==> src/rtl/run_length_expander_pkg.sv <==
// Shared types and helpers for the run-length expander.
// Optional feature macro: RUN_LENGTH_EXPANDER_BITCOUNT_EN (see top module).
package runLengthPkg;

    // Expander control states: IDLE accepts a token, RUN expands it.
    typedef enum logic {
        IDLE = 1'b0,
        RUN  = 1'b1
    } state_t;

    // Width of a bit count that can hold every value 0..width.
    function automatic int fillWidth(input int width);
        return $clog2(width + 1);
    endfunction

endpackage

==> src/rtl/run_length_expander_if.sv <==
// Token and word stream bundle for the run-length expander.
//
// Handshake: a transfer happens on a rising clock edge where valid && ready.
// The producer holds valid and its payload steady until that edge; valid
// never depends combinationally on ready; ready may be driven freely.
// master = token producer / word consumer; slave = the expander.
interface run_length_expander_if #(
    parameter int WIDTH     = 32,
    parameter int LEN_WIDTH = 8
);
    localparam int FW = runLengthPkg::fillWidth(WIDTH);

    logic                 tokValid;
    logic                 tokReady;
    logic                 tokBit;
    logic [LEN_WIDTH-1:0] tokLength;
    logic                 tokLast;

    logic                 wordValid;
    logic                 wordReady;
    logic [WIDTH-1:0]     word;
    logic [FW-1:0]        wordFill;
    logic                 wordLast;

    modport master (
        output tokValid, tokBit, tokLength, tokLast, wordReady,
        input  tokReady, wordValid, word, wordFill, wordLast
    );

    modport slave (
        input  tokValid, tokBit, tokLength, tokLast, wordReady,
        output tokReady, wordValid, word, wordFill, wordLast
    );
endinterface

==> src/rtl/run_length_expander_thermometer_mask.sv <==
// Thermometer mask: count ones starting at bit WIDTH-1-offset, going downward.
// Bits past the LSB are simply dropped.
module thermometerMask #(
    parameter int WIDTH = 32,
    parameter int OW    = 6,
    parameter int CW    = 15
) (
    input  logic [OW-1:0]    offset,
    input  logic [CW-1:0]    count,
    output logic [WIDTH-1:0] mask
);

    // Bit i sits at stream position WIDTH-1-i; set it when inside [offset, offset+count).
    always_comb begin
        mask = '0;
        for (int i = 0; i < WIDTH; i++) begin
            if ((CW'(WIDTH - 1 - i) >= CW'(offset)) &&
                (CW'(WIDTH - 1 - i) < (CW'(offset) + count))) begin
                mask[i] = 1'b1;
            end
        end
    end

endmodule

==> src/rtl/run_length_expander.sv <==
// Run-length expander: turns (bit, length, last) tokens into packed MSB-first
// words. Optional macro RUN_LENGTH_EXPANDER_BITCOUNT_EN adds a running total
// of wordFill over all words taken by the consumer (bitCount, wraps at 2^32).
module run_length_expander
    import runLengthPkg::*;
#(
    parameter int WIDTH     = 32,
    parameter int LEN_WIDTH = 8
) (
    input  logic                 clk,
    input  logic                 resetN,
    run_length_expander_if.slave bus,
`ifdef RUN_LENGTH_EXPANDER_BITCOUNT_EN
    output logic [31:0]          bitCount,
`endif
    output state_t               dbgState
);

    localparam int FW = fillWidth(WIDTH);
    // Wide enough for remaining, free space and fill+n without truncation.
    localparam int CW = LEN_WIDTH + FW + 1;

    state_t               state_q, state_d;
    logic [WIDTH-1:0]     acc_q, acc_d;
    logic [FW-1:0]        fill_q, fill_d;
    logic [LEN_WIDTH-1:0] rem_q, rem_d;
    logic                 bit_q, bit_d;
    logic                 last_q, last_d;
    logic [WIDTH-1:0]     word_q, word_d;
    logic [FW-1:0]        wfill_q, wfill_d;
    logic                 wlast_q, wlast_d;
    logic                 wvalid_q, wvalid_d;
    logic                 tok_ready;

    logic [CW-1:0]        rem_ext, space, n, fill_sum;
    logic                 run_ends, complete, stall;
    logic [WIDTH-1:0]     mask, acc_next;

    assign rem_ext  = CW'(rem_q);
    assign space    = CW'(WIDTH) - CW'(fill_q);
    assign n        = (rem_ext < space) ? rem_ext : space;
    assign fill_sum = CW'(fill_q) + n;
    assign run_ends = (rem_ext == n);
    assign complete = (fill_sum == CW'(WIDTH)) || (run_ends && last_q);
    // A completed word needs a free output slot; otherwise the cycle is frozen.
    assign stall    = complete && wvalid_q && !bus.wordReady;

    thermometerMask #(
        .WIDTH (WIDTH),
        .OW    (FW),
        .CW    (CW)
    ) u_mask (
        .offset (fill_q),
        .count  (n),
        .mask   (mask)
    );

    // A zero run leaves the accumulator alone; unfilled bits stay zero.
    assign acc_next = bit_q ? (acc_q | mask) : acc_q;

    // Next-state and handshake logic for the IDLE/RUN controller.
    always_comb begin
        state_d   = state_q;
        acc_d     = acc_q;
        fill_d    = fill_q;
        rem_d     = rem_q;
        bit_d     = bit_q;
        last_d    = last_q;
        word_d    = word_q;
        wfill_d   = wfill_q;
        wlast_d   = wlast_q;
        wvalid_d  = wvalid_q && !bus.wordReady;
        tok_ready = 1'b0;
        case (state_q)
            IDLE: begin
                tok_ready = 1'b1;
                if (bus.tokValid) begin
                    bit_d   = bus.tokBit;
                    rem_d   = bus.tokLength;
                    last_d  = bus.tokLast;
                    state_d = RUN;
                end
            end
            RUN: begin
                if (!stall) begin
                    rem_d = LEN_WIDTH'(rem_ext - n);
                    if (run_ends) begin
                        state_d = IDLE;
                    end
                    if (complete) begin
                        word_d   = acc_next;
                        wfill_d  = FW'(fill_sum);
                        wlast_d  = last_q && run_ends;
                        wvalid_d = 1'b1;
                        acc_d    = '0;
                        fill_d   = '0;
                    end else begin
                        acc_d  = acc_next;
                        fill_d = FW'(fill_sum);
                    end
                end
            end
            default: state_d = IDLE;
        endcase
    end

    // State and datapath registers; reset discards any partial word and run.
    always_ff @(posedge clk or negedge resetN) begin
        if (!resetN) begin
            state_q  <= IDLE;
            acc_q    <= '0;
            fill_q   <= '0;
            rem_q    <= '0;
            bit_q    <= 1'b0;
            last_q   <= 1'b0;
            word_q   <= '0;
            wfill_q  <= '0;
            wlast_q  <= 1'b0;
            wvalid_q <= 1'b0;
        end else begin
            state_q  <= state_d;
            acc_q    <= acc_d;
            fill_q   <= fill_d;
            rem_q    <= rem_d;
            bit_q    <= bit_d;
            last_q   <= last_d;
            word_q   <= word_d;
            wfill_q  <= wfill_d;
            wlast_q  <= wlast_d;
            wvalid_q <= wvalid_d;
        end
    end

`ifdef RUN_LENGTH_EXPANDER_BITCOUNT_EN
    logic [31:0] bit_count_q;

    // Accumulate the fill of every word the consumer takes.
    always_ff @(posedge clk or negedge resetN) begin
        if (!resetN) begin
            bit_count_q <= '0;
        end else if (wvalid_q && bus.wordReady) begin
            bit_count_q <= bit_count_q + 32'(wfill_q);
        end
    end

    assign bitCount = bit_count_q;
`endif

    assign bus.tokReady  = tok_ready;
    assign bus.wordValid = wvalid_q;
    assign bus.word      = word_q;
    assign bus.wordFill  = wfill_q;
    assign bus.wordLast  = wlast_q;
    assign dbgState      = state_q;

endmodule

==> src/flat_wrapper.sv <==
// flat-port wrapper written by rule: the top's interface ports become plain ports
module run_length_expander_flat import runLengthPkg::*;
#(
    parameter int WIDTH     = 32,
    parameter int LEN_WIDTH = 8
)
  (clk, resetN, dbgState, bus_tokValid, bus_tokBit, bus_tokLength, bus_tokLast, bus_wordReady, bus_tokReady, bus_wordValid, bus_word, bus_wordFill, bus_wordLast);
  run_length_expander_if #(.WIDTH(WIDTH), .LEN_WIDTH(LEN_WIDTH)) bus_i ();
  input  logic clk;
  input  logic resetN;
  output state_t dbgState;
  input wire logic [$bits(bus_i.tokValid)-1:0] bus_tokValid;
  input wire logic [$bits(bus_i.tokBit)-1:0] bus_tokBit;
  input wire logic [$bits(bus_i.tokLength)-1:0] bus_tokLength;
  input wire logic [$bits(bus_i.tokLast)-1:0] bus_tokLast;
  input wire logic [$bits(bus_i.wordReady)-1:0] bus_wordReady;
  output wire logic [$bits(bus_i.tokReady)-1:0] bus_tokReady;
  output wire logic [$bits(bus_i.wordValid)-1:0] bus_wordValid;
  output wire logic [$bits(bus_i.word)-1:0] bus_word;
  output wire logic [$bits(bus_i.wordFill)-1:0] bus_wordFill;
  output wire logic [$bits(bus_i.wordLast)-1:0] bus_wordLast;
  assign bus_i.tokValid = bus_tokValid;
  assign bus_i.tokBit = bus_tokBit;
  assign bus_i.tokLength = bus_tokLength;
  assign bus_i.tokLast = bus_tokLast;
  assign bus_i.wordReady = bus_wordReady;
  assign bus_tokReady = bus_i.tokReady;
  assign bus_wordValid = bus_i.wordValid;
  assign bus_word = bus_i.word;
  assign bus_wordFill = bus_i.wordFill;
  assign bus_wordLast = bus_i.wordLast;
  run_length_expander #(.WIDTH(WIDTH), .LEN_WIDTH(LEN_WIDTH)) u_core (.clk(clk), .resetN(resetN), .bus(bus_i), .dbgState(dbgState));
endmodule
==> config.mk <==
export PLATFORM = ihp-sg13g2
export DESIGN_NAME = run_length_expander_flat
export DESIGN_NICKNAME = d
export VERILOG_FILES = /design/src/rtl/run_length_expander_pkg.sv /design/src/rtl/run_length_expander_if.sv /design/src/rtl/run_length_expander_thermometer_mask.sv /design/src/rtl/run_length_expander.sv /design/src/flat_wrapper.sv
export SDC_FILE = /design/constraint.sdc
export NUM_CORES = 1
export LEC_CHECK = 0
export ABC_CLOCK_PERIOD_IN_PS = 3400
export BUFFER_PORTS_ARGS = -buffer_cell sg13g2_buf_4
export CORE_MARGIN = 20
export CORE_UTILIZATION = 50
export CTS_BUF_LIST = sg13g2_buf_16
export CTS_CLUSTER_DIAMETER = 200
export CTS_CLUSTER_SIZE = 5
export DETAILED_ROUTE_END_ITERATION = 16
export PLACE_DENSITY_LB_ADDON = 0.1
export SETUP_SLACK_MARGIN = 0.02
export SLEW_MARGIN = 5
export SYNTH_ARGS = -nofsm -noshare
export SYNTH_HDL_FRONTEND = slang
export SYNTH_HIERARCHICAL = 1
export SYNTH_SLANG_ARGS = --single-unit
==> constraint.sdc <==
create_clock -name clk -period 3.4 [get_ports clk]
set_clock_uncertainty 0.2 [all_clocks]
set_input_delay 0.34 -clock clk [delete_from_list [all_inputs] [get_ports clk]]
set_output_delay 0.34 -clock clk [all_outputs]
set_load 0.005 [all_outputs]
# After elaboration in Yosys (flattened, before gate mapping)
# Index checks and enable logic that the tools add are counted.
word_totals:
  inputBits: 14
  ff_bits: 89
  output_inout_bits: 42
classes:
  n_mux: 47
  add_sub_neg: 3
  n_bitwise: 3
  order_cmp: 65
  reduce_logical: 42
  eq_ne: 4
ops:
  columns: ["cell", "count"]
  rows:
  - ["less-than comparator 5 x 15 -> 1 bit (first input constant)", 16]
  - ["less-than comparator 4 x 15 -> 1 bit (first input constant)", 8]
  - ["greater-or-equal comparator 5 x 6 -> 1 bit (first input constant)", 16]
  - ["2-to-1 mux 32 bit", 2]
  - ["less-than comparator 3 x 15 -> 1 bit (first input constant)", 4]
  - ["greater-or-equal comparator 4 x 6 -> 1 bit (first input constant)", 8]
  - ["2-to-1 mux 1 bit", 39]
  - ["logical AND 1 bit", 36]
  - ["bitwise OR 32 bit", 1]
  - ["less-than comparator 1 x 15 -> 1 bit (first input constant)", 2]
  - ["less-than comparator 2 x 15 -> 1 bit (first input constant)", 2]
  - ["greater-or-equal comparator 3 x 6 -> 1 bit (first input constant)", 4]
  - ["2-to-1 mux 8 bit", 2]
  - ["one-hot mux 8 bit (2 select lines)", 1]
  - ["adder 6 x 15 -> 15 bit", 1]
  - ["equality test 15 x 6 -> 1 bit (second input constant)", 1]
  - ["equality test 8 x 15 -> 1 bit", 1]
  - ["less-than comparator 8 x 15 -> 1 bit", 1]
  - ["2-to-1 mux 15 bit", 1]
  - ["greater-or-equal comparator 1 x 6 -> 1 bit (first input constant)", 2]
  - ["greater-or-equal comparator 2 x 6 -> 1 bit (first input constant)", 2]
  - ["subtractor 8 bit", 1]
  - ["subtractor 6 x 6 -> 7 bit (first input constant)", 1]
  - ["2-to-1 mux 6 bit", 1]
  - ["7 further kinds", 11]

# Depth between registers and ports, before layout
# Gate-level depths: netlist of run 1.
logic_depth:
  ltp_word: 10
  mapped_depth: 24

# Modules after synthesis
# The synthesis of run 1 kept the hierarchy.
by_module_without_submodules:
  columns: ["mod", "cells_each", "instances", "area_per_inst_um2", "seq_area_each_um2"]
  rows:
  - ["run_length_expander", 591, 1, 9078.8, 4360.0]
  - ["thermometerMask", 185, 1, 1912.3, 0.0]

# Worst setup path before layout of run 1
# Ideal clock, no wire load.
synth_timing:
  path_type: "register to register"
  from: "register u_core.fill_q[1]"
  to: "register u_core.acc_q[4]"
  required_time_ps: 3076
  path_stages_with_launch: 20
  arrival_ps: 2921
  setup_ps: 124
  path_buffers: 5
  path_slack_ps: 156
  cell_sequence: "dfrbpq_1 > buf_8 > nor4_2 > mux2_2 > o21ai_1 > o21ai_1 > buf_4 > or2_2 > buf_1 > buf_2 > o21ai_1 > nand3_1 > a221oi_1 > buf_4 > mux2_2 > o21ai_1 > nand2b_1 > a221oi_1 > nand3_1 > a21oi_1"
synth_between:
  elab_chain_len: 10
synth_lines:
  columns: ["element", "line", "rtl"]
  rows:
  - ["from (decl)", "run_length_expander.sv:25", "logic [FW-1:0] fill_q, fill_d;"]
  - ["from (signal assigned)", "run_length_expander.sv:123", "fill_q <= fill_d;"]
  - ["subtractor 6 x 6 -> 7 bit (*)", "run_length_expander.sv:40", "assign space = CW'(WIDTH) - CW'(fill_q);"]
  - ["less-than comparator 8 x 15 -> 1 bit", "run_length_expander.sv:41", "assign n = (rem_ext < space) ? rem_ext : space;"]
  - ["2-to-1 mux 15 bit (*)", "run_length_expander.sv:41", null]
  - ["via u_core.n[1]", "run_length_expander.sv:35", "logic [CW-1:0] rem_ext, space, n, fill_sum;"]
  - ["adder 6 x 15 -> 15 bit (*)", "run_length_expander_thermometer_mask.sv:18", "(CW'(WIDTH - 1 - i) < (CW'(offset) + count))) begin"]
  - ["less-than comparator 5 x 15 -> 1 bit (*)", "run_length_expander_thermometer_mask.sv:18", null]
  - ["logical AND 1 bit (*)", "run_length_expander_thermometer_mask.sv:17", "if ((CW'(WIDTH - 1 - i) >= CW'(offset)) &&"]
  - ["2-to-1 mux 1 bit (*)", "run_length_expander_thermometer_mask.sv:17", null]
  - ["via u_core.mask[4]", "run_length_expander.sv:37", "logic [WIDTH-1:0] mask, acc_next;"]
  - ["bitwise OR 32 bit (*)", "run_length_expander.sv:59", "assign acc_next = bit_q ? (acc_q | mask) : acc_q;"]
  - ["2-to-1 mux 32 bit (*)", "run_length_expander.sv:59", null]
  - ["2-to-1 mux 32 bit (*)", "run_length_expander.sv:90", "if (complete) begin"]
  - ["to (signal assigned)", "run_length_expander.sv:111", "acc_q <= '0;"]
  - ["to (signal assigned)", "run_length_expander.sv:122", "acc_q <= acc_d;"]
  - ["to (decl)", "run_length_expander.sv:24", "logic [WIDTH-1:0] acc_q, acc_d;"]
# Mark *: on every way through the listed nets, which the timed path passes. The rest lies on a longest branch.
# A chain may end at the register's enable or synchronous reset.

# Final worst setup path of run 1
layout_timing:
  from: "register u_core.fill_q[2]"
  to: "register u_core.acc_q[27]"
layout_between:
  elab_chain_len: 10
layout_lines:
  columns: ["element", "line"]
  rows:
  - ["subtractor 6 x 6 -> 7 bit (*)", "run_length_expander.sv:40"]
  - ["less-than comparator 8 x 15 -> 1 bit", "run_length_expander.sv:41"]
  - ["2-to-1 mux 15 bit (*)", "run_length_expander.sv:41"]
  - ["via u_core.n[4]", "run_length_expander.sv:35"]
  - ["adder 6 x 15 -> 15 bit (*)", "run_length_expander_thermometer_mask.sv:18"]
  - ["less-than comparator 3 x 15 -> 1 bit (*)", "run_length_expander_thermometer_mask.sv:18"]
  - ["logical AND 1 bit (*)", "run_length_expander_thermometer_mask.sv:17"]
  - ["2-to-1 mux 1 bit (*)", "run_length_expander_thermometer_mask.sv:17"]
  - ["via u_core.mask[27]", "run_length_expander.sv:37"]
  - ["bitwise OR 32 bit (*)", "run_length_expander.sv:59"]
  - ["2-to-1 mux 32 bit (*)", "run_length_expander.sv:59"]
  - ["2-to-1 mux 32 bit (*)", "run_length_expander.sv:90"]
# Marks and branches as above.

==> impl_summary.md, run 1 <==
Timing
The slew at the pin closest to its max-slew limit is roughly 0.57 ns. In this run the tightest slew margin relative to its limit is 0.7745. The aggregate negative setup slack is 0 ns. The fraction of the cycle the final worst path needs is 0.9350. The tightest hold path in the finished design has a slack of just over 0.08 ns.

The count of endpoints failing setup in the final report is 0. The final number of hold-violating endpoints came to 0. The setup slack of the critical path after layout is 0.2210 ns.

For this run, the top clock speed supported by timing is 314.6 MHz. The max-fanout violation count was 1. The max-slew violation count came to 0.

The time the final worst path needs with I/O delays and setup is roughly 3.2 ns.

Critical path
The path depth of the worst reg2reg path is 19. The data required time of the worst path is 3.29 ns. STA classifies the critical path endpoint as a flop.

At the worst endpoint, the arrival time is 3.07 ns. The start-to-end type of the worst setup path is reg -> reg. The worst-path maximum fanout is 8. The type of origin of the critical path is a flop.

Floorplanning
The die extent in x is 188.3 um. The full die area is 35440 sq um. The number of top-level pins is 56. The vertical extent of the die is between 150 and 200 um. The flow inserted 0 tap cells. The number of cell rows is 38. The area of the core region is 21240 sq um. The initial utilization of the core area, before any placement, comes to 0.5176.

Global routing
The number of global-route vias before repair came to between 5000 and 6000. The aggregate global-route resource usage is 0.08969. The initial antenna violation count came to 0. The first global-routing pass estimated 38020 um of wire. The remaining global-route overflow is 0.

Entering global routing, the biggest net connects 17 pins.

Synth
Synthesis produced approximately 780 cells. Ranked by total cell area, the synthesized netlist is headed by dfrbpq_1, a21oi_1, o21ai_1. The most area-hungry cell type in the Yosys netlist is dfrbpq_1. In the post-synthesis netlist, the cell with the most instances is a21oi_1. Among all flip-flop cells after synthesis, the most frequent one is dfrbpq_1. The number of different library cells in the post-synthesis netlist is 37. The number of synthesized register bits is 89. The commonest cells after synthesis are a21oi_1, dfrbpq_1, nand2_1, o21ai_1, inv_1. The Yosys step of the flow raised 5 warnings. The share of synthesized area in the top cell type comes to 0.3967.

In this run the mean area of a mapped cell was roughly 14 sq um. The mapped netlist covers about 11000 sq um. The share of the Yosys chip area taken by registers is 0.3967.

Detailed routing
After detailed routing, the Metal4 layer carries 1364 um of wire. In the routed layout, each cell is associated on average with a via count of 6.688. Dividing the detail-routed wire length by the instance count gives 25.39 um. The pre-antenna-repair detailed-routing pass consisted of 5 iterations. The first routing iteration left 371 violations. The post-route DRC violation count is 0. The wire length on Metal3 is a little under 10000 um.

The number of nets with antenna violations after routing is 0. The detailed router put a total of 12170 um of wire on Metal2. The total number of vias is roughly 6000. The routed wire length is 23460 um.

Clock tree
The cts-stage hold buffer count is 0. The number of buffers created by CTS is 17. The worst-skew pair later-pin latency is 0.22 ns.

The clock passes through at most 2 buffers. The cell chosen for the clock root is buf_16. The number of clock sinks is 89. Clock-pin slew was measured on the worst setup and hold paths at ~0.020 ns.

The number of H-tree levels is 4. The TritonCTS clock tree is built.

Layout
The number of inserted diodes is 0. Once layout is complete, the cells apart from fillers number 924. Relative to the synthesized area, the layout overhead comes to 16.72%. The final layout contains roughly 930 nets. In the final layout, the share of cells above drive strength 1 is 0.1136.

Outcome
The final reports fail on fanout limit. The run finished, with violations left.

Placement
The post-placement cell count is 880. The final weighted congestion in routability-driven placement is 0.5389. The port buffer count is 55.

Detailed placement ended at an HPWL of ~18000 um. At the placement stage, the worst setup path has a slack of 0.07347 ns.

Worst hold path
The cell depth of the worst min-delay path is 2. The kind of path behind the tightest hold check is in -> reg.

Job
The tool flagged a number of max-cap violations equal to 0.
-- metal layers --
metal | up-vias | GRT usage | share of wire
Metal1 | 3062 | - | -
Metal2 | 2846 | 0.2342 | 0.52
Metal3 | 268 | 0.1352 | 0.42
Metal4 | 4 | 0.0006266 | 0.058
Metal5 | - | 0 | 0.0015
-- critical path, cell delays in order (launching register included) --
cell and delay, ns:
dfrbpq_1 0.23, or4_1 0.28, buf_1 0.14, o21ai_1 0.11, o21ai_1 0.09, o21ai_1 0.13
buf_1 0.20, nor2_2 0.07, mux2_1 0.21, inv_2 0.12, nor2_2 0.11, a21oi_1 0.06
a221oi_1 0.19, nand3b_1 0.11, a22oi_1 0.10, buf_4 0.11, buf_4 0.09, a221oi_1 0.26
nand3_1 0.16, a21oi_1 0.11
-- per-stage QoR --
stage                     instance area, sq um  utilization
after floorplan                          11090            -
after global placement                   11830       0.5570
after detailed placement                 11830       0.5570
after CTS                                12640       0.5951
after global routing                     12830       0.6042
final                                    12830       0.6042
-- cells in the final DEF (no fill, tap or decap), types with 2 or more instances in the layout --
| master | count |
|---|---|
| nand3_1 | 50 |
| nor4_1 | 7 |
| a22oi_1 | 14 |
| nor3_1 | 14 |
| nor2b_1 | 6 |
| a21oi_2 | 3 |
| and3_1 | 2 |
| buf_2 | 11 |
| dfrbpq_1 | 86 |
| inv_1 | 60 |
| o21ai_1 | 71 |
| tielo | 15 |
| or2_1 | 7 |
| a21oi_1 | 105 |
| a221oi_1 | 40 |
| mux2_2 | 2 |
| inv_2 | 2 |
| mux2_1 | 8 |
| or4_1 | 3 |
| xor2_1 | 6 |
| or2_2 | 5 |
| a21o_1 | 16 |
| nand2_1 | 86 |
| dfrbpq_2 | 3 |
| nor2_1 | 45 |
| nand2b_1 | 13 |
| xnor2_1 | 19 |
| nor2_2 | 3 |
| buf_1 | 111 |
| and2_1 | 23 |
| buf_4 | 58 |
| buf_16 | 17 |
| nand4_1 | 7 |
| nand3b_1 | 3 |
-- state kept, by name (all words and copies together) (netlist names) --
signal and flops:
u_core/bus.wordLast 1, u_core/dbgState 1, u_core/bus.wordFill 6, u_core/last_q 1
u_core/bus.word 32, u_core/acc_q 32, u_core/rem_q 8, u_core/fill_q 6
u_core/bit_q 1, u_core/bus.wordValid 1
-- what timing repair did --
item | CTS | global route
setup endpoints to repair | 0 | 64
setup buffers | 0 | 20
resized for setup | 0 | 11
-- worst paths after layout --
kind	end	start	slack (ns)
max in group asynchronous	u_core/bus.word[25]	resetN	1.94
setup / recovery	u_core/acc_q[27]	u_core/fill_q[2]	0.22
min in group asynchronous	u_core/rem_q[7]	resetN	0.33
hold / removal	u_core/bus.wordValid	bus_wordReady	0.08
hold reg to reg	u_core/bus.word[1]	u_core/bus.word[1]	0.08
setup reg to reg	u_core/acc_q[27]	u_core/fill_q[2]	0.22
-- logic make-up (layout without fill, tap and decap cells) --
group	Yosys count	after routing	synth area share
AND/OR/NAND/NOR	277	277	0.2154
AO/OA/AOI/OAI	249	249	0.2339
buffers and inverters	125	259	0.1035
flip-flops	89	89	0.3967
XOR/XNOR	25	25	0.03302
multiplexers	10	10	0.01684
other	1	15	0.0006603
-- layout make-up --
class | instances | area (sq um)
tie | 15 | 108.9
inverter | 55 | 303.0
clock buffer | 17 | 771.1
fill | 1149 | 8406
sequential | 89 | 4365
clock inverter | 7 | 38.10
timing repair buffer | 180 | 1747
multi-input combinational | 561 | 5496
Power of run 1 is left out: the tool's default activity adds up to more than one toggle a clock period on the data nets, which glitch-free logic cannot reach.
==> run 2: changes to the inputs <==
- SYNTH_HIERARCHICAL: 1 -> unset
==> run 2 against run 1 <==
  * The flow still finishes with violations (fanout limit)
  * Die area shrank 6.2%
  * Register-to-register slack gained 0.13 ns
  * Clock-buffer cell count is the same
==> impl_summary.md, run 2 <==
Clock tree
The number of buffers created by CTS is 17 (unchanged). The number of H-tree levels came to 4 (unchanged). The number of clock sinks is 89 (unchanged). The clock transition at the registers of the reported paths is 0.03 ns (about the same). The tree is rooted in a buf_16. TritonCTS built the clock tree. The worst-skew pair later-pin latency is 0.23 ns (about the same).

The worst-case clock buffer depth is 2 (unchanged). The number of gates resized after cts came to 0 (unchanged).

Synth
The number of different library cells in the post-synthesis netlist is 34 (-8.1%). The top-area cell type share of the netlist area is 0.4304 (+0.03369). Sorting the synthesized cells by area gives the leading types as dfrbpq_1, o21ai_1, a21oi_1. The number of synthesized register bits was 89 (unchanged).

The fraction of the yosys area taken by sequential cells is 0.4304 (+0.03369). The cell area after synthesis is 10130 sq um (-7.8%). The most frequently used cell type in the post-synthesis netlist is dfrbpq_1. After synthesis, the most frequently instantiated cells are dfrbpq_1, o21ai_1, nand2_1, a21oi_1, nor2_1. Counting every net in the synthesized netlist gives between 700 and 800. The compound-gate portion of the synthesized area is 0.2010 (-0.03283). The share of cell area taken by muxes after synthesis is 0.01254 (-0.004301). The mean instance size in the synthesized netlist is 14.75 sq um (+4.1%). The share of synthesized cell area in and, or, nand and nor gates was 0.2504 (+0.03495).

The leading register cell type out of synthesis is dfrbpq_1. The xor/xnor share of the synthesized area is 0.02149 (-0.01152). The main combinational cell family by area after synthesis is simple AND/OR/NAND/NOR gates. The count of warnings emitted by yosys is 1 (-4). The biggest area contributor in the post-synthesis netlist is dfrbpq_1. The synthesized netlist cell count was 687 (-11%).

Detailed routing
The final routed wire length divided by cell count was 28.57 um (+13%). The number of iterations in the first detailed-routing pass is 5 (unchanged). The post-route DRC violation count is 0 (unchanged). The routed wire length is 22540 um (-3.9%). The number of nets with antenna violations after routing is 0 (unchanged). The number of vias per cell came to 6.887 (+3.0%). The total number of vias is 5434 (-12%). The starting DRC count in detailed routing was 383 (+3.2%).

Layout
The share of final-layout standard cells stronger than drive strength 1 is 0.1217 (+0.008037). The number of fillers in the final layout is 1056 (-8.1%). The area overhead of the layout relative to synthesis is 15.44%. The number of nets in the final layout came to 798 (-14%).

The top cell types in the final layout, fill and taps aside, are dfrbpq_1, buf_1, o21ai_1. The sequential standard cell area came to 4360 sq um (-0.12%). The most common cell after layout, fill and taps aside is dfrbpq_1. The final standard cell area without fillers is 11700 sq um (-8.8%). The multi-input gate area in the final layout is 4919 sq um (-10%).

The number of inserted diodes is 0 (unchanged).

Outcome
The flow ran to the end, but the final reports show violations. The final reports fail on fanout limit.

Global routing
The number of global-route vias before repair is 5544 (-5.7%). The largest net degree at the start of global routing is 17 (unchanged). The first-pass GRT wire length is 35810 um (-5.8%). The initial antenna violation count is 0 (unchanged). The aggregate global-route resource usage is 0.09263 (+0.002943).

The remaining global-route overflow is 0 (unchanged).

Worst hold path
The kind of path behind the tightest hold check is reg -> reg. The cell depth of the worst min-delay path is 2 (unchanged). The launch point of the worst hold path is u_core.acc_q[24].

Timing
The slew at the pin closest to its max-slew limit is 0.5477 ns (-0.01765 ns). Setup repair after global routing left no endpoint under its margin. The fraction of the cycle the final worst path needs was 0.8970 (-0.03804).

The max-slew headroom at the worst pin was 0.7816 (+0.007040). The highest clock rate was 327.9 MHz (+4.2%). The max-slew violation count came to 0 (unchanged).

The final number of hold-violating endpoints came to 0 (unchanged). The time the final worst path needs with I/O delays and setup is 3.050 ns (-0.1293 ns). The aggregate negative setup slack is 0 ns (unchanged). The max-fanout violation count is 1 (unchanged). The count of endpoints failing setup in the final report is 0 (unchanged).

Critical path
The stage delay of the slowest cell on the critical path is 0.31 ns (+0.03 ns). The launching point of the worst reg2reg path is u_core.fill_q[1]. The number of cells on the critical path came to 14 (-5). The endpoint arrival time on the critical path is 2.92 ns (-0.15 ns). The start-to-end type of the worst setup path is reg -> reg. The most critical setup path has its endpoint at u_core.bus.word[4]. The worst flop-to-flop path endpoint is u_core.bus.word[4]. STA classifies the critical path endpoint as a flop. The data required time of the worst path is 3.27 ns (-0.02 ns). The number of buffer and inverter stages on the critical path is 4 (-1). The path depth of the worst reg2reg path is 14 (-5).

The cell at the slowest stage of the critical path is a221oi_1. The dominant cell type by count on the critical path is a221oi_1. Walking the worst path, the cells encountered are buf_1, and2_1, a221oi_1, a21oi_2, a221oi_1, buf_2, a21o_2, nand3_1, a221oi_1, a21oi_2, buf_2, buf_1, nor3_1, a221oi_1.

The type of origin of the critical path is a flop. The worst-path maximum fanout is 8 (unchanged). The register-to-register setup slack came to 0.35 ns (+0.13 ns). Tracing the worst setup path back leads to its startpoint at u_core.fill_q[1].

Broken down by cell family, the worst path's largest delay share belongs to compound AO/OA/AOI/OAI gates.

Placement
The port buffer count came to 55 (unchanged). The total cell area at the placement stage came to 10850 sq um (-8.3%). The half-perimeter wire length after placement is 17540 um (-4.6%). The final weighted congestion in routability-driven placement is 0.4959 (-8.0%).

Floorplanning
The inserted tap cell count was 0 (unchanged). The number of top-level pins is 56 (unchanged). The full die area is 33250 sq um (-6.2%).

The starting density of the core is 0.5240 (+0.006423). The vertical extent of the die is 182.4 um (-3.1%). The area of the core region came to 19330 sq um (-9.0%). The number of cell rows is 36 (-5.3%).

The die extent in x is 182.4 um (-3.1%).

Job
The max capacitance violation total came to 0 (unchanged).
[run 2: cell types whose count changed after synthesis, sizes merged, moves of 11 or more]
cell,change
nor3,+11
nand3,-13
a221oi,-23
inv,-27
a21oi,-38
[run 2: stage by stage]
| stage | util | cells | hold WS (ns) | worst slack, ns |
|---|---|---|---|---|
| final | 0.6049 | 789 | 0.08085 | 0.3503 |
| after global routing | 0.6049 | 789 | 0.08244 | 0.07612 |
| after floorplan | - | 687 | 0.05439 | 0.9691 |
| after CTS | 0.6029 | 784 | 0.08335 | 0.3033 |
| after detailed placement | 0.5610 | 760 | 0.07527 | 0.3100 |
| after global placement | 0.5610 | 760 | 0.06573 | 0.4331 |
[run 2: worst register-to-register path, stage by stage, from the launching register on]
cell and delay [ns]:
dfrbpq_1 0.25, buf_1 0.14, and2_1 0.09, a221oi_1 0.27, a21oi_2 0.15, a221oi_1 0.26
buf_2 0.15, a21o_2 0.13, nand3_1 0.13, a221oi_1 0.32, a21oi_2 0.24, buf_2 0.19
buf_1 0.17, nor3_1 0.12, a221oi_1 0.10
[run 2: cells by family after synthesis]
kind of cell | Yosys count
mux | 7
xor+xnor | 15
compound gates | 202
flops | 89
simple gates | 282
buf+inv | 92
[run 2: worst min path at each step]
stage	end	slack (ns)
2_1_floorplan	u_core.acc_q[0]	0.05
3_3_place_gp	u_core.acc_q[0]	0.07
3_5_place_dp	u_core.acc_q[15]	0.08
4_1_cts	u_core.acc_q[24]	0.08
5_1_grt	u_core.rem_q[1]	0.08
6_report	u_core.acc_q[24]	0.08
[run 2: layout make-up]
| cell class | count | share of cell area |
|---|---|---|
| Inverter | 28 | 0.01303 |
| Multi-Input combinational cell | 506 | 0.4206 |
| Timing Repair Buffer | 142 | 0.1244 |
| Clock buffer | 17 | 0.06593 |
| Clock inverter | 7 | 0.003258 |
| Sequential cell | 89 | 0.3728 |
[run 2: layer usage]
layer | wire (um) | track usage | share of wire | vias to the layer above
Metal1 | - | - | - | 2669
Metal5 | 6 | 0 | 0.00027 | -
Metal3 | 10880 | 0.1558 | 0.48 | 159
Metal2 | 10970 | 0.2219 | 0.49 | 2602
Metal4 | 685 | 0 | 0.030 | 4
[run 2: repair_timing]
item | 4_1_cts | 5_1_grt
setup buffers | 0 | 5
hold buffers | 0 | 0
endpoints found under the setup margin | 0 | 23
Power of run 2 is left out for the same reason.
==> run 3: changes to the inputs <==
- ABC_AREA: unset -> 1
- CAP_MARGIN: unset -> 0
- RECOVER_POWER: unset -> 100
==> run 3 against run 2 <==
  * The flow still finishes with violations (fanout limit)
  * Core utilization increased by 0.32 points
  * Worst hold slack gained 0.0030 ns
  * Global-route usage down 0.70 points
  * Critical endpoint is now u_core.bus.word[14]
==> impl_summary.md, run 3 <==
Outcome
The run finished, with violations left. The final reports fail on fanout limit.

Worst hold path
The launch point of the worst hold path is u_core.bus.word[31]. In this run the worst hold path is classified as reg -> reg.

Clock tree
The worst-skew pair later-pin latency is 0.22 ns (about the same). The cell chosen for the clock root is buf_16. The cts-stage hold buffer count was 0 (unchanged).

The worst-case clock buffer depth came to 2 (unchanged). The number of buffers created by CTS is 17 (unchanged). The number of clock sinks is 89 (unchanged). TritonCTS built the clock tree. The number of H-tree levels is 4 (unchanged). The clock transition at the registers of the reported paths came to 0.03 ns (about the same).

Synth
Counting instances in the post-synthesis netlist gives the leading cell types as nand2_1, dfrbpq_1, nor2_1, inv_1, a21oi_1. The number of synthesized register bits is 89 (unchanged). The most used flip-flop cell after synthesis is dfrbpq_1. Yosys attributes the largest share of cell area to dfrbpq_1, nand2_1, nor2_1. The xor/xnor share of the synthesized area is 0.01588 (-0.005608). The synthesized netlist cell count is 654 (-4.8%). The synthesized net count is 668 (-4.7%). The count of warnings emitted by yosys was 1 (unchanged). The compound-gate portion of the synthesized area is 0.1334 (-0.06769).

The most area-hungry cell type in the Yosys netlist is dfrbpq_1. The fraction of the yosys area taken by sequential cells is 0.4771 (+0.04673). By area, the combinational part of the netlist is dominated by simple AND/OR/NAND/NOR gates.

The number of different library cells in the post-synthesis netlist is 31 (-8.8%). Among all cell types in the netlist, the one instantiated most often is nand2_1. The share of synthesized cell area in and, or, nand and nor gates is 0.2819 (+0.03155). The share of cell area taken by muxes after synthesis is 0.009927 (-0.002610).

The top-area cell type share of the netlist area is 0.4771 (+0.04673). The mean instance size in the synthesized netlist is 13.97 sq um (-5.2%). The cell area after synthesis is 9139 sq um (-9.8%).

Critical path
The worst-path maximum fanout is 6 (-2). The stage delay of the slowest cell on the critical path came to 0.24 ns (-0.07 ns). In this run the worst setup path begins at u_core.fill_q[1]. The endpoint arrival time on the critical path came to 3.05 ns (+0.13 ns). The data required time of the worst path came to 3.30 ns (+0.03 ns). The critical path in this run is classified as reg -> reg. STA classifies the critical path startpoint as a flop. STA classifies the critical path endpoint as a flop. The cell at the slowest stage of the critical path is dfrbpq_1.

In this run the critical register-to-register path is launched from u_core.fill_q[1].

Layout
The number of nets in the final layout is 771 (-3.4%). In the layout the commonest cells are nand2_1, dfrbpq_1, nor2_1. Leaving out fill and tap cells, the most frequent cell in the layout is nand2_1. The area overhead of the layout relative to synthesis is 18.74%. The number of fillers in the final layout came to 981 (-7.1%). The final standard cell area without fillers is 10850 sq um (-7.2%).

The number of inserted diodes is 0 (unchanged). The share of final-layout standard cells stronger than drive strength 1 is 0.08530 (-0.03637).

Floorplanning
The full die area was 30690 sq um (-7.7%). The area of the core region is 17840 sq um (-7.7%). The number of cell rows is 35 (-2.8%).

The number of top-level pins is 56 (unchanged). The starting density of the core is 0.5122 (-0.01187). The inserted tap cell count is 0 (unchanged). The vertical extent of the die came to 175.2 um (-3.9%). The die extent in x is 175.2 um (-3.9%).

Placement
The half-perimeter wire length after placement was 14680 um (-16%). The total cell area at the placement stage came to 9948 sq um (-8.3%). The port buffer count is 55 (unchanged). The final weighted congestion in routability-driven placement is 0.5120 (+3.2%).

Detailed routing
The final routed wire length divided by cell count is 25.04 um (-12%). The starting DRC count in detailed routing is 294 (-23%). The number of nets with antenna violations after routing was 0 (unchanged). The post-route DRC violation count was 0 (unchanged). The number of vias per cell came to 6.203 (-9.9%). The total number of vias is 4727 (-13%). The number of iterations in the first detailed-routing pass is 5 (unchanged). The routed wire length is 19080 um (-15%).

Timing
The max-slew violation count came to 0 (unchanged). The highest clock rate is 317.1 MHz (-3.3%). The max-fanout violation count is 1 (unchanged). The fraction of the cycle the final worst path needs is 0.9275 (+0.03057). The count of endpoints failing setup in the final report was 0 (unchanged). The time the final worst path needs with I/O delays and setup is 3.154 ns (+0.1039 ns).

The final number of hold-violating endpoints came to 0 (unchanged). The max-slew headroom at the worst pin is 0.8805 (+0.09889). Setup repair after global routing left no endpoint under its margin. The aggregate negative setup slack was 0 ns (unchanged).

The slew at the pin closest to its max-slew limit is 0.2997 ns (-0.2479 ns).

Global routing
The global routing's busiest layer is Metal2. The aggregate global-route resource usage came to 0.08561 (-0.007019). The Metal4 track utilization from global routing is 0.0005903 (+0.0005903).

The first-pass GRT wire length came to 30280 um (-15%). The remaining global-route overflow was 0 (unchanged). The Metal2 track demand over resource is 0.2079 (-0.01394). The number of global-route vias before repair was 4716 (-15%). The initial antenna violation count is 0 (unchanged).

The Metal3 track demand over resource came to 0.1415 (-0.01432). The largest net degree at the start of global routing is 17 (unchanged).

Job
The max capacitance violation total came to 0 (unchanged).
[run 3: worst paths after layout]
| path | endpoint | slack [ns] | depth (start not counted) |
|---|---|---|---|
| max | u_core.bus.word[14] | 0.25 | 26 |
| min | u_core.bus.word[31] | 0.08 | 2 |
| max reg2reg | u_core.bus.word[14] | 0.25 | 26 |
| min reg2reg | u_core.bus.word[31] | 0.08 | 2 |
| max in group asynchronous | u_core.fill_q[1] | 2.01 | 4 |
| min in group asynchronous | u_core.bus.word[1] | 0.19 | 1 |
[run 3: kinds of logic after synthesis]
logic type | count (synthesis)
AND/OR/NAND/NOR | 321
AO/OA/AOI/OAI | 129
buffers and inverters | 100
flip-flops | 89
XOR/XNOR | 10
multiplexers | 5
[run 3: routing by layer]
| layer | vias to the layer above | wire length, um |
|---|---|---|
| Metal2 | 2172 | 9395 |
| Metal1 | 2384 | - |
| Metal3 | 163 | 8792 |
| Metal5 | - | 59 |
| Metal4 | 8 | 836 |
[run 3: worst max-delay path: cells and delay by family (launching register included)]
kind	cells	cell delay [ns]
AND/OR/NAND/NOR	19	1.80
flip-flops	1	0.24
AO/OA/AOI/OAI	2	0.24
buffers and inverters	5	0.57
[run 3: metrics by stage]
| step | cells | hold slack [ns] | utilization | setup slack [ns] |
|---|---|---|---|---|
| finish | 762 | 0.08380 | 0.6081 | 0.2464 |
| global route | 762 | 0.09191 | 0.6081 | 0.01645 |
| CTS | 752 | 0.07868 | 0.6028 | 0.1216 |
| detailed placement | 728 | 0.08597 | 0.5575 | 0.1397 |
| global placement | 728 | 0.08226 | 0.5575 | 0.2712 |
| floorplan | 654 | 0.06788 | - | 0.9056 |
[run 3: area by class of cell]
| class | count | area, sq um | area share |
|---|---|---|---|
| Multi-Input combinational cell | 465 | 4032 | 0.3715 |
| Clock buffer | 17 | 771.1 | 0.07106 |
| Inverter | 70 | 404.6 | 0.03728 |
| Clock inverter | 7 | 38.10 | 0.003511 |
| Timing Repair Buffer | 114 | 1245 | 0.1147 |
| Sequential cell | 89 | 4362 | 0.4019 |
[run 3: what timing repair did]
item	CTS	global route
endpoints found under the setup margin	0	41
gates resized for setup	0	5
setup buffers	0	10
Power of run 3 is left out for the same reason.
